## config.mk

```make
export PLATFORM = asap7
export DESIGN_NAME = mem_stage
export DESIGN_NICKNAME = d
export VERILOG_FILES = /design/src/rtl/riscv_pkg.sv /design/src/rtl/lsu_load_extend.sv /design/src/rtl/mem_stage.sv
export SDC_FILE = /design/constraint.sdc
export NUM_CORES = 1
export LEC_CHECK = 0
export BUFFER_PORTS_ARGS = -buffer_cell BUFx4_ASAP7_75t_R
export CORE_MARGIN = 3
export CORE_UTILIZATION = 45
export CORNER = BC
export CTS_CLUSTER_DIAMETER = 5
export DETAILED_ROUTE_END_ITERATION = 6
export PLACE_DENSITY = 0.71
export SETUP_SLACK_MARGIN = 15.0
export SYNTH_ARGS = -nofsm -noshare
export SYNTH_HDL_FRONTEND = slang
export SYNTH_SLANG_ARGS = --single-unit
```

## constraint.sdc

```tcl
# times in ps, capacitances in fF
create_clock -name clk -period 190 [get_ports clk]
set_input_delay 9.5 -clock clk [delete_from_list [all_inputs] [get_ports clk]]
set_output_delay 9.5 -clock clk [all_outputs]
set_load 1 [all_outputs]
```

## src/rtl/riscv_pkg.sv

```systemverilog
// Shared constants and types for the riscv32 memory-access stage.
// Holds opcodes, load/store funct3 encodings, the stage FSM states and the write-back bundle.
package riscv_pkg;

    localparam logic [6:0] LOAD  = 7'b0000011;
    localparam logic [6:0] STORE = 7'b0100011;

    localparam logic [2:0] F3_B  = 3'b000;
    localparam logic [2:0] F3_H  = 3'b001;
    localparam logic [2:0] F3_W  = 3'b010;
    localparam logic [2:0] F3_BU = 3'b100;
    localparam logic [2:0] F3_HU = 3'b101;

    typedef enum logic {
        IDLE,
        WAIT
    } mem_state_t;

    typedef struct packed {
        logic        valid;
        logic [31:0] data;
        logic [4:0]  rd;
        logic        wb_en;
        logic [31:0] iw;
        logic [31:0] pc;
        logic        misalign;
    } wb_bundle_t;

    // Access size lives in funct3[1:0]; halfwords select their lane with off[1] only.
    function automatic logic [3:0] lane_enables(input logic [2:0] funct3, input logic [1:0] off);
        case (funct3[1:0])
            2'b00:   lane_enables = 4'b0001 << off;
            2'b01:   lane_enables = 4'b0011 << {off[1], 1'b0};
            default: lane_enables = 4'b1111;
        endcase
    endfunction

    function automatic logic [31:0] lane_replicate(input logic [2:0] funct3, input logic [31:0] data);
        case (funct3[1:0])
            2'b00:   lane_replicate = {4{data[7:0]}};
            2'b01:   lane_replicate = {2{data[15:0]}};
            default: lane_replicate = data;
        endcase
    endfunction

endpackage

```

## src/rtl/lsu_load_extend.sv

```systemverilog
// Load data alignment: picks the addressed byte or halfword lane out of the
// memory word and sign- or zero-extends it according to the load funct3.
module lsu_load_extend
    import riscv_pkg::*;
(
    input  logic [31:0] rdata,
    input  logic [1:0]  off,
    input  logic [2:0]  funct3,
    output logic [31:0] data
);

    logic [7:0]  byte_lane;
    logic [15:0] half_lane;

    always_comb begin
        byte_lane = rdata[7:0];
        case (off)
            2'd0: byte_lane = rdata[7:0];
            2'd1: byte_lane = rdata[15:8];
            2'd2: byte_lane = rdata[23:16];
            2'd3: byte_lane = rdata[31:24];
            default: byte_lane = rdata[7:0];
        endcase
        half_lane = off[1] ? rdata[31:16] : rdata[15:0];

        case (funct3)
            F3_B:    data = {{24{byte_lane[7]}}, byte_lane};
            F3_H:    data = {{16{half_lane[15]}}, half_lane};
            F3_BU:   data = {24'h000000, byte_lane};
            F3_HU:   data = {16'h0000, half_lane};
            default: data = rdata;
        endcase
    end

endmodule

```

## src/rtl/mem_stage.sv

```systemverilog
// riscv32 memory-access stage: issues loads/stores on a req/ack port, aligns load data
// and registers the write-back bundle. Optional trap on misaligned access: MEM_MISALIGN_TRAP_EN.
module mem_stage
    import riscv_pkg::*;
(
    input  logic        clk,
    input  logic        reset,
    input  logic        valid_in,
    input  logic [31:0] alu_in,
    input  logic [31:0] rs2_data_in,
    input  logic [31:0] iw_in,
    input  logic [31:0] pc_in,
    input  logic        w_en_in,
    input  logic        wb_en_in,
    input  logic [4:0]  wb_reg_in,
    output logic        stall_out,
    output logic        dmem_req,
    output logic        dmem_we,
    output logic [31:0] dmem_addr,
    output logic [31:0] dmem_wdata,
    output logic [3:0]  dmem_be,
    input  logic [31:0] dmem_rdata,
    input  logic        dmem_ack,
    output logic        valid_out,
    output logic [31:0] wb_data_out,
    output logic [4:0]  wb_reg_out,
    output logic        wb_en_out,
    output logic [31:0] iw_out,
    output logic [31:0] pc_out,
    output logic        misalign_out,
    output logic        df_mem_enable,
    output logic [4:0]  df_mem_reg,
    output logic [31:0] df_mem_data
);

    mem_state_t state, state_next;

    logic [6:0]  opcode;
    logic [2:0]  funct3;
    logic [1:0]  off;
    logic        is_load;
    logic        is_store;
    logic        f3_legal;
    logic        is_misaligned;
    logic        capture;
    logic        ack_now;
    logic        mem_go;
    logic        pass_go;

    logic [31:0] req_alu;
    logic [31:0] req_wdata;
    logic [31:0] req_iw;
    logic [31:0] req_pc;
    logic [3:0]  req_be;
    logic        req_we;
    logic [4:0]  req_rd;
    logic        req_wb_en;

    logic [31:0] load_data;
    wb_bundle_t  pass_bundle;
    wb_bundle_t  mem_bundle;
    wb_bundle_t  out_q, out_next;
    wb_bundle_t  pend_q, pend_next;

    assign opcode    = iw_in[6:0];
    assign funct3    = iw_in[14:12];
    assign off       = alu_in[1:0];
    assign is_store  = w_en_in;
    assign is_load   = ~w_en_in & (opcode == LOAD);

    assign ack_now   = (state == WAIT) & dmem_ack;
    assign stall_out = (state == WAIT) & ~dmem_ack;
    assign capture   = valid_in & ~stall_out;

    always_comb begin
        f3_legal = 1'b0;
        if (is_store) begin
            f3_legal = funct3 inside {F3_B, F3_H, F3_W};
        end else if (is_load) begin
            f3_legal = funct3 inside {F3_B, F3_H, F3_W, F3_BU, F3_HU};
        end
    end

`ifdef MEM_MISALIGN_TRAP_EN
    always_comb begin
        is_misaligned = 1'b0;
        if ((is_load | is_store) & f3_legal) begin
            case (funct3[1:0])
                2'b01:   is_misaligned = off[0];
                2'b10:   is_misaligned = |off;
                default: is_misaligned = 1'b0;
            endcase
        end
    end
`else
    assign is_misaligned = 1'b0;
`endif

    // Illegal-funct3 and trapped accesses retire like pass-through, just without a register write.
    assign mem_go  = capture & (is_load | is_store) & f3_legal & ~is_misaligned;
    assign pass_go = capture & ~mem_go;

    always_comb begin
        pass_bundle          = '0;
        pass_bundle.valid    = 1'b1;
        pass_bundle.data     = alu_in;
        pass_bundle.rd       = wb_reg_in;
        pass_bundle.wb_en    = wb_en_in & ~(is_load | is_store);
        pass_bundle.iw       = iw_in;
        pass_bundle.pc       = pc_in;
        pass_bundle.misalign = is_misaligned;
    end

    lsu_load_extend u_load_extend (
        .rdata  (dmem_rdata),
        .off    (req_alu[1:0]),
        .funct3 (req_iw[14:12]),
        .data   (load_data)
    );

    always_comb begin
        mem_bundle          = '0;
        mem_bundle.valid    = 1'b1;
        mem_bundle.data     = req_we ? req_alu : load_data;
        mem_bundle.rd       = req_rd;
        mem_bundle.wb_en    = req_wb_en;
        mem_bundle.iw       = req_iw;
        mem_bundle.pc       = req_pc;
        mem_bundle.misalign = 1'b0;
    end

    always_ff @(posedge clk or negedge reset) begin
        if (!reset) begin
            state <= IDLE;
        end else begin
            state <= state_next;
        end
    end

    always_comb begin
        state_next = state;
        case (state)
            IDLE:    if (mem_go) state_next = WAIT;
            WAIT:    if (dmem_ack) state_next = mem_go ? WAIT : IDLE;
            default: state_next = IDLE;
        endcase
    end

    // The request register only reloads on a new access, so dmem_* stays stable until ack.
    always_ff @(posedge clk or negedge reset) begin
        if (!reset) begin
            req_alu   <= '0;
            req_wdata <= '0;
            req_iw    <= '0;
            req_pc    <= '0;
            req_be    <= '0;
            req_we    <= 1'b0;
            req_rd    <= '0;
            req_wb_en <= 1'b0;
        end else if (mem_go) begin
            req_alu   <= alu_in;
            req_wdata <= lane_replicate(funct3, rs2_data_in);
            req_iw    <= iw_in;
            req_pc    <= pc_in;
            req_be    <= lane_enables(funct3, off);
            req_we    <= is_store;
            req_rd    <= wb_reg_in;
            req_wb_en <= is_store ? 1'b0 : wb_en_in;
        end
    end

    // A pass-through captured on the ack edge collides with the memory result for the
    // output register, so it parks in pend_q and retires on the following edge.
    always_comb begin
        out_next       = out_q;
        out_next.valid = 1'b0;
        pend_next      = pend_q;
        if (ack_now) begin
            out_next = mem_bundle;
            if (pass_go) begin
                pend_next = pass_bundle;
            end
        end else if (pend_q.valid) begin
            out_next  = pend_q;
            pend_next = pass_go ? pass_bundle : '0;
        end else if (pass_go) begin
            out_next = pass_bundle;
        end
    end

    always_ff @(posedge clk or negedge reset) begin
        if (!reset) begin
            out_q  <= '0;
            pend_q <= '0;
        end else begin
            out_q  <= out_next;
            pend_q <= pend_next;
        end
    end

    assign dmem_req      = (state == WAIT);
    assign dmem_we       = req_we;
    assign dmem_addr     = {req_alu[31:2], 2'b00};
    assign dmem_wdata    = req_wdata;
    assign dmem_be       = req_be;

    assign valid_out     = out_q.valid;
    assign wb_data_out   = out_q.data;
    assign wb_reg_out    = out_q.rd;
    assign wb_en_out     = out_q.wb_en;
    assign iw_out        = out_q.iw;
    assign pc_out        = out_q.pc;
    assign misalign_out  = out_q.misalign;

    assign df_mem_enable = out_q.valid & out_q.wb_en;
    assign df_mem_reg    = out_q.rd;
    assign df_mem_data   = out_q.data;

endmodule

```

**Word-level counts from Yosys, hierarchy flattened**

Cells that the tools add are included.

- Register bits after elaboration: 348
- Input bits: 171
- Output and inout bits: 213
- Word-level logic and storage cells: 82

- Equality and inequality tests: 13
- Shift operators: 2
- Muxes and demuxes: 19
- Bitwise logic cells: 16
- Reductions and logical operators: 9

Operators by type and width:

| cell | number |
|---|---|
| $mux W104 | 7 |
| $pmux W32 S4 | 1 |
| $pmux W32 S2 | 1 |
| $mux W32 | 1 |
| $pmux W8 S4 | 1 |
| $mux W16 | 1 |
| $eq A3 B3 Y1 const B | 4 |
| $and A1 B1 Y1 | 9 |
| $pmux W4 S2 | 1 |
| $eq A7 B2 Y1 const B | 1 |
| $eq A3 B1 Y1 const B | 2 |
| $logic_not A3 Y1 | 2 |
| $not A1 Y1 | 6 |
| $reduce_bool A3 Y1 | 2 |
| $mux W1 | 5 |
| $reduce_bool A5 Y1 | 1 |
| $eq A2 B1 Y1 const B | 2 |
| $eq A2 B2 Y1 const B | 2 |
| $logic_not A2 Y1 | 2 |
| $shl A1 B2 Y4 const A | 1 |
| $shl A2 B2 Y4 const A | 1 |
| $eq A3 B2 Y1 const B | 1 |
| $ne A2 B1 Y1 const B | 1 |
| $pmux W1 S2 | 1 |
| 3 further kinds | 3 |

**Depth between registers and ports, before layout**

Gate-level depths: netlist of the first run.

- Depth in word-level cells: 11
- Mapped depth: 8

**Cells and area by module**

Synthesis of the first run repeated with hierarchy kept, for this count alone.

- Cells, all modules: 1,879
- Area total of the unflattened synthesis: 266.858 µm²

By module, submodules not included:

| module | instances | cells each | area an instance (µm²) | seq. area each (µm²) |
|---|---|---|---|---|
| mem_stage | 1 | 1,785 | 256.958 | 131.162 |
| lsu_load_extend | 1 | 94 | 9.900 | 0.000 |

**Worst setup path before layout of the first run**

Ideal clock, no wire load.

- Kind: flip-flop to flip-flop
- Start point: reg req_alu[1]
- End point: reg out_q, in the netlist df_mem_data[1]
- Setup time: 5.3 ps
- Arrival: 204.2 ps
- Required time: 184.7 ps
- Setup slack: -19.5 ps
- Stages on the path, launching flop included: 8
- Period minus slack after synthesis: 209.5 ps
- Cell sequence: DFFASRHQNx1 -> INVx2 -> BUFx2 -> OA211x2 -> AO21x1 -> AO221x1 -> OA211x2 -> OA22x2

- Word-level cells in the longest chain between the ends: 5
- Elaborated cells between the ends (all ways): 9

RTL lines:

| what | RTL line | RTL |
|---|---|---|
| start, declared | mem_stage.sv:50 | `logic [31:0] req_alu;` |
| start signal, assigned | mem_stage.sv:161 | `req_alu <= alu_in;` |
| $eq A2 B2 Y1 (tied with other cells) | lsu_load_extend.sv:17 | `case (off)` |
| $pmux W8 S4 | lsu_load_extend.sv:17 |  |
| $pmux W32 S4 | lsu_load_extend.sv:26 | `case (funct3)` |
| $mux W32 (*) | mem_stage.sv:124 | `mem_bundle.data = req_we ? req_alu : load_data;` |
| $mux W104 (*) | mem_stage.sv:178 | `if (ack_now) begin` |
| end signal, assigned | mem_stage.sv:196 | `out_q <= out_next;` |
| end, declared | mem_stage.sv:62 | `wb_bundle_t out_q, out_next;` |

Every way passes the cells marked *; elsewhere a longest branch is shown, timed or not.
A chain may end at the register's enable or synchronous reset.

**Worst setup path after layout of the first run**

- Start point: reg state, in the netlist dmem_req
- End point: reg req_pc[17]

- Word-level cells in the longest chain between the ends: 5

RTL lines:

| what | RTL line | RTL |
|---|---|---|
| start, declared | mem_stage.sv:36 | `mem_state_t state, state_next;` |
| start signal, assigned | mem_stage.sv:136 | `state <= state_next;` |
| $and A1 B1 Y1 | mem_stage.sv:72 | `assign stall_out = (state == WAIT) & ~dmem_ack;` |
| $not A1 Y1 | mem_stage.sv:73 | `assign capture = valid_in & ~stall_out;` |
| $and A1 B1 Y1 | mem_stage.sv:73 |  |
| $and A1 B1 Y1 (2 in a row) | mem_stage.sv:100 | `assign mem_go = capture & (is_load \| is_store) & f3_legal & ~is_misaligned;` |
| end signal, assigned | mem_stage.sv:164 | `req_pc <= pc_in;` |
| end, declared | mem_stage.sv:53 | `logic [31:0] req_pc;` |

No other way between the ends.

==> results of run 1 <==
where the power goes:
part	internal (mW)	total, mW	switching [mW]	leakage (nW)
Sequential	3.18	3.59	0.410	39.2
Combinational	2.27	4.03	1.75	165
Clock	2.60	4.09	1.50	18.9
cell type report:
| cell class | count | share of cell area [%] |
|---|---|---|
| clock inverters | 27 | 1.06 |
| tie cells | 349 | 3.70 |
| multi-input cells | 991 | 26.4 |
| well taps | 178 | 1.26 |
| clock buffers | 60 | 4.08 |
| inverters | 298 | 3.21 |
| flip-flops and latches | 346 | 31.8 |
| repair buffers | 1226 | 28.4 |
worst register-to-register path, delay by kind of cell, from the launching register on:
kind                   cells  stage delay (ps)
and+or+nand+nor            2               34
buffers and inverters      4               74
DFF                        1               47
AOI/OAI and AO/OA          2               39
path summary, 6_finish.rpt:
kind,cells after the start,to,from
worst max-delay path,8,req_pc[17],dmem_req
max in group asynchronous,6,dmem_wdata[2],reset
min in group asynchronous,5,pc_out[18],reset
worst max register to register,8,req_pc[17],dmem_req
worst min-delay path,6,df_mem_data[31],dmem_rdata[31]
worst min register to register,1,df_mem_data[22],df_mem_data[22]
per-layer routing:
layer | wire (um) | GRT usage, % | up-vias
M3 | 4830 | 23.0 | 2551
M2 | 2730 | 22.6 | 13500
M6 | 0 | 0 | 0
M4 | 1630 | 5.41 | 397
M1 | - | - | 8621
M5 | 525 | 4.26 | 2
M7 | 0 | 0 | -
logic make-up (layout without fill, tap and decap cells):
logic type	count (synthesis)	count (layout)	synth area share, %
other	2	349	0.0327
buffers and inverters	505	1611	11.2
AND/OR/NAND/NOR	326	327	10.8
AO/OA/AOI/OAI	662	663	28.9
adder cells (fa/ha/maj)	1	1	0.0491
flip-flops	346	346	49.1
synth_stat cells, types with 2 or more instances:
cell type      n
DFFASRHQNx1  346
INVx1        294
AO21x1       234
BUFx2        175
NAND2x1      123
OA211x2      114
AO22x1        75
NOR2x1        75
AND2x2        73
AOI211x1      69
OA21x2        59
AO22x2        27
AO221x1       25
OR3x1         25
AOI21x1       20
AOI22x1       19
OR2x2         16
BUFx3         11
BUFx6f        11
AND3x1         8
BUFx4f         8
OA22x2         7
OAI21x1        6
AO32x1         4
INVx2          4
AND4x1         2
BUFx12f        2
through the flow:
| step | total power [mW] | util, % | hold slack (ps) | TNS [ps] | std cells |
|---|---|---|---|---|---|
| floorplan | 5.68 | - | -7.40 | -66.0 | 2189 |
| global placement | 6.87 | 55.7 | 14.9 | -2326 | 2668 |
| detailed placement | 6.90 | 55.7 | 14.8 | -3050 | 2668 |
| CTS | 11.4 | 67.7 | -27.9 | -1709 | 3343 |
| global route | 12.0 | 70.6 | -0.826 | -5652 | 3475 |
| finish | 11.7 | 70.6 | 2.49 | -4256 | 3475 |
repair_timing:
item | CTS | global route
hold buffers | 558 | 77
pin swaps | 24 | 56
gates resized for setup | 88 | 141
endpoints found under the setup margin | 346 | 349
cloned | 12 | 28
hold endpoints to repair | 687 | 75
setup buffers | 18 | 29
==> results.json, run 1 <==
{
  "run_status": "finished with violations",
  "violations": "setup timing",
  "htree_levels": 2,
  "max-cap-violations": 0,
  "relSlewSlack_pct": 41.7,
  "post-place-ws_ps": -19.0,
  "rsz0062_at_grt": "true",
  "area_growth_pct": 54.3,
  "synth_ff_type": "DFFASRHQNx1",
  "ir_drop_uv": 9790,
  "fin_ws_ps": -23.2,
  "die-area_sq_um": 922,
  "finalHoldViolCount": 0,
  "antenna_cells": 0,
  "path_clk_slew_ps": 9,
  "place_congestion": 0.602,
  "dieHeight_um": 30.4,
  "ios": 384,
  "start_kind": "register",
  "nNetsFinal": 3431,
  "cts-root-buf": "BUFx8",
  "critical_path.max_fanout": 11,
  "design_area_sq_um": 412,
  "finClkSkew_ps": 7.13,
  "syn_area_sq_um": 267,
  "clock-sinks": 346,
  "path_class": "register to register",
  "grt_pass1_vias": 22100,
  "path_delay_family": "buffers and inverters",
  "cts_tree": "done",
  "yosysTopAreaCell": "DFFASRHQNx1",
  "r2r_setup_slack_ps": -23,
  "grt_usage_pct": 11.3,
  "final_layout_size_suffix_gt1_share_pct": 50.9,
  "drtIter0Drc": 724,
  "place_area_sq_um": 325,
  "wl_per_cell_um": 2.80,
  "critPathMostFrequentCell": "BUFx6f",
  "seqCellArea_sq_um": 131,
  "totalWireLength_um": 9720,
  "ys_ff_latch": 346,
  "ant_nets": 0,
  "post-dp-hpwl_um": 5980,
  "largest_reg_flops": 103,
  "critPathArrivalTime_ps": 269,
  "yosysWarnings": 1,
  "required_ps": 246,
  "grt_max_degree": 67,
  "dieWidth_um": 30.4,
  "cpPeakStageDelay_ps": 47,
  "clockBufferDepth": 3,
  "ys_async_sr_fraction_pct": 100,
  "min_period_ps": 213,
  "drc": 0,
  "power.leakage_nw": 223,
  "via_count": 25100,
  "ys_seq_area_share_pct": 49.1,
  "rows": 89,
  "multi_input_area_sq_um": 109,
  "mostFrequentLayoutCells": "BUFx2 (639), BUFx4 (382), DFFASRHQNx1 (346), TIEHIx1 (346), INVx1 (292)",
  "overflow": 0,
  "slowest_stage": "DFFASRHQNx1",
  "port_buffers": 380,
  "maxSlewViolCount": 0,
  "yosysUniqueCellTypes": 37,
  "grt_pass1_wl_um": 13200,
  "holdCritPathClass": "input port to register",
  "via_per_inst": 7.22,
  "post-route-period-util_pct": 112,
  "clk_latency_ps": 75,
  "regMostFlops": "pend_q",
  "fmax_mhz": 4690,
  "fillers": 2331,
  "layout_commonest_cell": "BUFx2",
  "drtPass1Iterations": 4,
  "netlist.area_leader.share_pct": 49.1,
  "start_util_pct": 45.8,
  "setup_viol": 342,
  "cts_buffers": 48,
  "synthTopCellsByArea": "DFFASRHQNx1 (49%), AO21x1 (7.7%), OA211x2 (5.0%), INVx1 (4.8%), BUFx2 (4.8%)",
  "cp_num_buf_inv": 4,
  "syn_inst": 1842,
  "crit_chain": "OA21x2 > BUFx6f > INVx4 > NOR3x2 > BUFx6f > BUFx12f > NOR2x1 > AO21x1",
  "worstMarginPinSlew_ps": 186,
  "end_kind": "register",
  "coreArea_sq_um": 584,
  "power_density_nw_per_um2": 28400,
  "syn_area_per_cell_sq_um": 0.145
}
No activity file was read; power rests on OpenSTA's default activity.
==> run 2: changes to the inputs <==
--- a/config.mk
+++ b/config.mk
@@ -12,7 +12,6 @@
 export CTS_CLUSTER_DIAMETER = 5
 export DETAILED_ROUTE_END_ITERATION = 6
 export PLACE_DENSITY = 0.71
-export SETUP_SLACK_MARGIN = 15.0
 export SYNTH_ARGS = -nofsm -noshare
 export SYNTH_HDL_FRONTEND = slang
 export SYNTH_SLANG_ARGS = --single-unit
==> run 2 against run 1 <==
- hold slack got worse by 0.23 ps
- the flow still finishes with violations (setup timing)
- sequential share of layout area shrank 0.60 points
- combinational power up 2%
- die area unchanged
- worst setup slack improved by 3.0 ps
- count of clock-buffer cells in the layout up 6
- register-to-register slack better by 3 ps
- flip-flop and latch count is the same
- largest cell class unchanged
- wire length shrank 1.3%
- global-route usage grew 0.15 points
- clock skew rose by 1.2 ps
- power up 4.2%
- critical endpoint is now pend_q[62]
==> results.json, run 2 (same netlist as run 1, synthesis figures left out) <==
{
  "rsz0062_at_grt": "true",
  "crit_chain": "OA21x2 > OAI21x1 > BUFx6f > AO21x2 > BUFx12f > AO22x2",
  "ant_nets": 0,
  "final_layout_size_suffix_gt1_share_pct": 52.9,
  "wl_m2_um": 2790,
  "r2r-start": "dmem_req",
  "run_status": "finished with violations",
  "path_clk_slew_ps": 9,
  "clk_latency_ps": 77,
  "die-area_sq_um": 922,
  "critical_path.max_fanout": 24,
  "grt_usage_pct": 11.4,
  "drtIter0Drc": 535,
  "grt_max_degree": 52,
  "clkPwrFrac_pct": 36.6,
  "wl_per_cell_um": 2.73,
  "via_per_inst": 7.14,
  "finClkSkew_ps": 8.34,
  "hold_slack_ps": 2.25,
  "seqPwrFrac_pct": 29.7,
  "drc": 0,
  "place_area_sq_um": 326,
  "fmax_mhz": 4760,
  "via_count": 25100,
  "largest_reg_flops": 103,
  "max-cap-violations": 0,
  "overflow": 0,
  "coreArea_sq_um": 584,
  "nNetsFinal": 3472,
  "m3_wirelength_um": 4830,
  "slowest_stage": "DFFASRHQNx1",
  "path_class": "register to register",
  "relSlewSlack_pct": 53.3,
  "post-route-period-util_pct": 111,
  "layout_commonest_cell": "BUFx2",
  "cp_num_buf_inv": 2,
  "post-dp-hpwl_um": 6030,
  "intPower_mw": 8.42,
  "design_area_sq_um": 420,
  "holdCritPathClass": "input port to register",
  "fin_ws_ps": -20.2,
  "path_delay_family": "compound AO/OA/AOI/OAI gates",
  "placedCellCount": 2688,
  "dieWidth_um": 30.4,
  "min_period_ps": 210,
  "ir_drop_uv": 9240,
  "maxSlewViolCount": 0,
  "clock-sinks": 346,
  "htree_levels": 2,
  "mostFrequentLayoutCells": "BUFx2 (663), BUFx4 (381), DFFASRHQNx1 (346), TIEHIx1 (346), INVx1 (291)",
  "end_kind": "register",
  "regMostFlops": "pend_q",
  "totalWireLength_um": 9600,
  "ios": 384,
  "layout.cells.non_filler": 3521,
  "comb_power_share_pct": 33.7,
  "area_growth_pct": 57.3,
  "m4_wirelength_um": 1450,
  "drtPass1Iterations": 4,
  "p_sw_share_pct": 30.9,
  "power_density_nw_per_um2": 29000,
  "violations": "setup timing",
  "grt_pass1_vias": 22500,
  "power.leakage_nw": 230,
  "setup_viol": 341,
  "required_ps": 246,
  "cts-root-buf": "BUFx8",
  "critPathArrivalTime_ps": 266,
  "place_congestion": 0.593,
  "min_from": "dmem_ack",
  "cts_buffers": 52,
  "cts_tree": "done",
  "worstMarginPinSlew_ps": 149,
  "clockBufferDepth": 3,
  "rows": 89,
  "antenna_cells": 0,
  "dieHeight_um": 30.4,
  "start_util_pct": 45.8,
  "finalHoldViolCount": 0,
  "cpPeakStageDelay_ps": 48,
  "start_kind": "register",
  "grt_pass1_wl_um": 13400,
  "power_switching_mw": 3.77,
  "port_buffers": 380,
  "critPathLaunch": "dmem_req"
}
==> run 2: changes by cell type in the layout (fill, tap and decap cells not counted), moves of 14 or more <==
cell    change
NOR2x1     -33
NOR2x2     +33
BUFx2      +24
AND2x2     -21
AND2x4     +21
BUFx6f     +14
==> run 2: final timing paths <==
path / endpoint / slack (ps) / depth (start not counted)
worst max register to register: pend_q[62] / -20 / 6
worst min-delay path: dmem_req / 2 / 6
worst min register to register: df_mem_data[19] / 40 / 1
worst max-delay path: pend_q[62] / -20 / 6
max in group asynchronous: pend_q[33] / 101 / 7
min in group asynchronous: pc_out[7] / 23 / 7
==> run 2: cell type report <==
cell class              count  area [sq um]
clock buffers              66          18.8
clock inverters            30          4.16
fillers                  2312           164
inverters                 298          13.2
multi-input cells         990           112
flip-flops and latches    346           131
well taps                 178          5.19
tie cells                 349          15.3
repair buffers           1264           120
==> run 2: worst reg2reg max path, stage by stage, from the launching register on <==
cell	delay [ps]
DFFASRHQNx1	48
OA21x2	28
OAI21x1	13
BUFx6f	16
AO21x2	30
BUFx12f	21
AO22x2	34
==> run 2: power groups by stage <==
stage               sequential, mW  combinational (mW)  clock [mW]
detailed placement            3.60                3.34           0
global placement              3.59                3.31           0
CTS                           3.57                3.87        4.46
floorplan                     3.54                2.09           0
global route                  3.65                4.26        4.58
finish                        3.63                4.11        4.46
==> run 2: what timing repair did <==
action	4_1_cts	5_1_grt
hold endpoints to repair	687	70
endpoints found under the setup margin	311	343
gates cloned	33	8
pin swaps	102	47
setup buffers	22	16
resized for setup	198	122
hold buffers	570	91
==> run 2: stage by stage <==
stage / setup TNS [ps] / power (mW) / utilization [%] / setup slack [ps]
6_report: -4130 / 12.2 / 72.0 / -20.2
5_1_grt: -5401 / 12.5 / 72.0 / -24.3
4_1_cts: -1968 / 11.9 / 69.4 / -13.4
3_5_place_dp: -2044 / 6.94 / 55.8 / -18.0
3_3_place_gp: -1545 / 6.90 / 55.8 / -16.1
2_1_floorplan: -70.3 / 5.63 / - / -8.90
==> run 2: routing by layer <==
metal  vias up  track usage [%]  share of wire [%]
M7           -                0              0.042
M6           2                0                  0
M5           4             4.08                5.5
M4         395             4.75                 15
M3        2427             23.4                 50
M2       13600             23.5                 29
M1        8707                -                  -
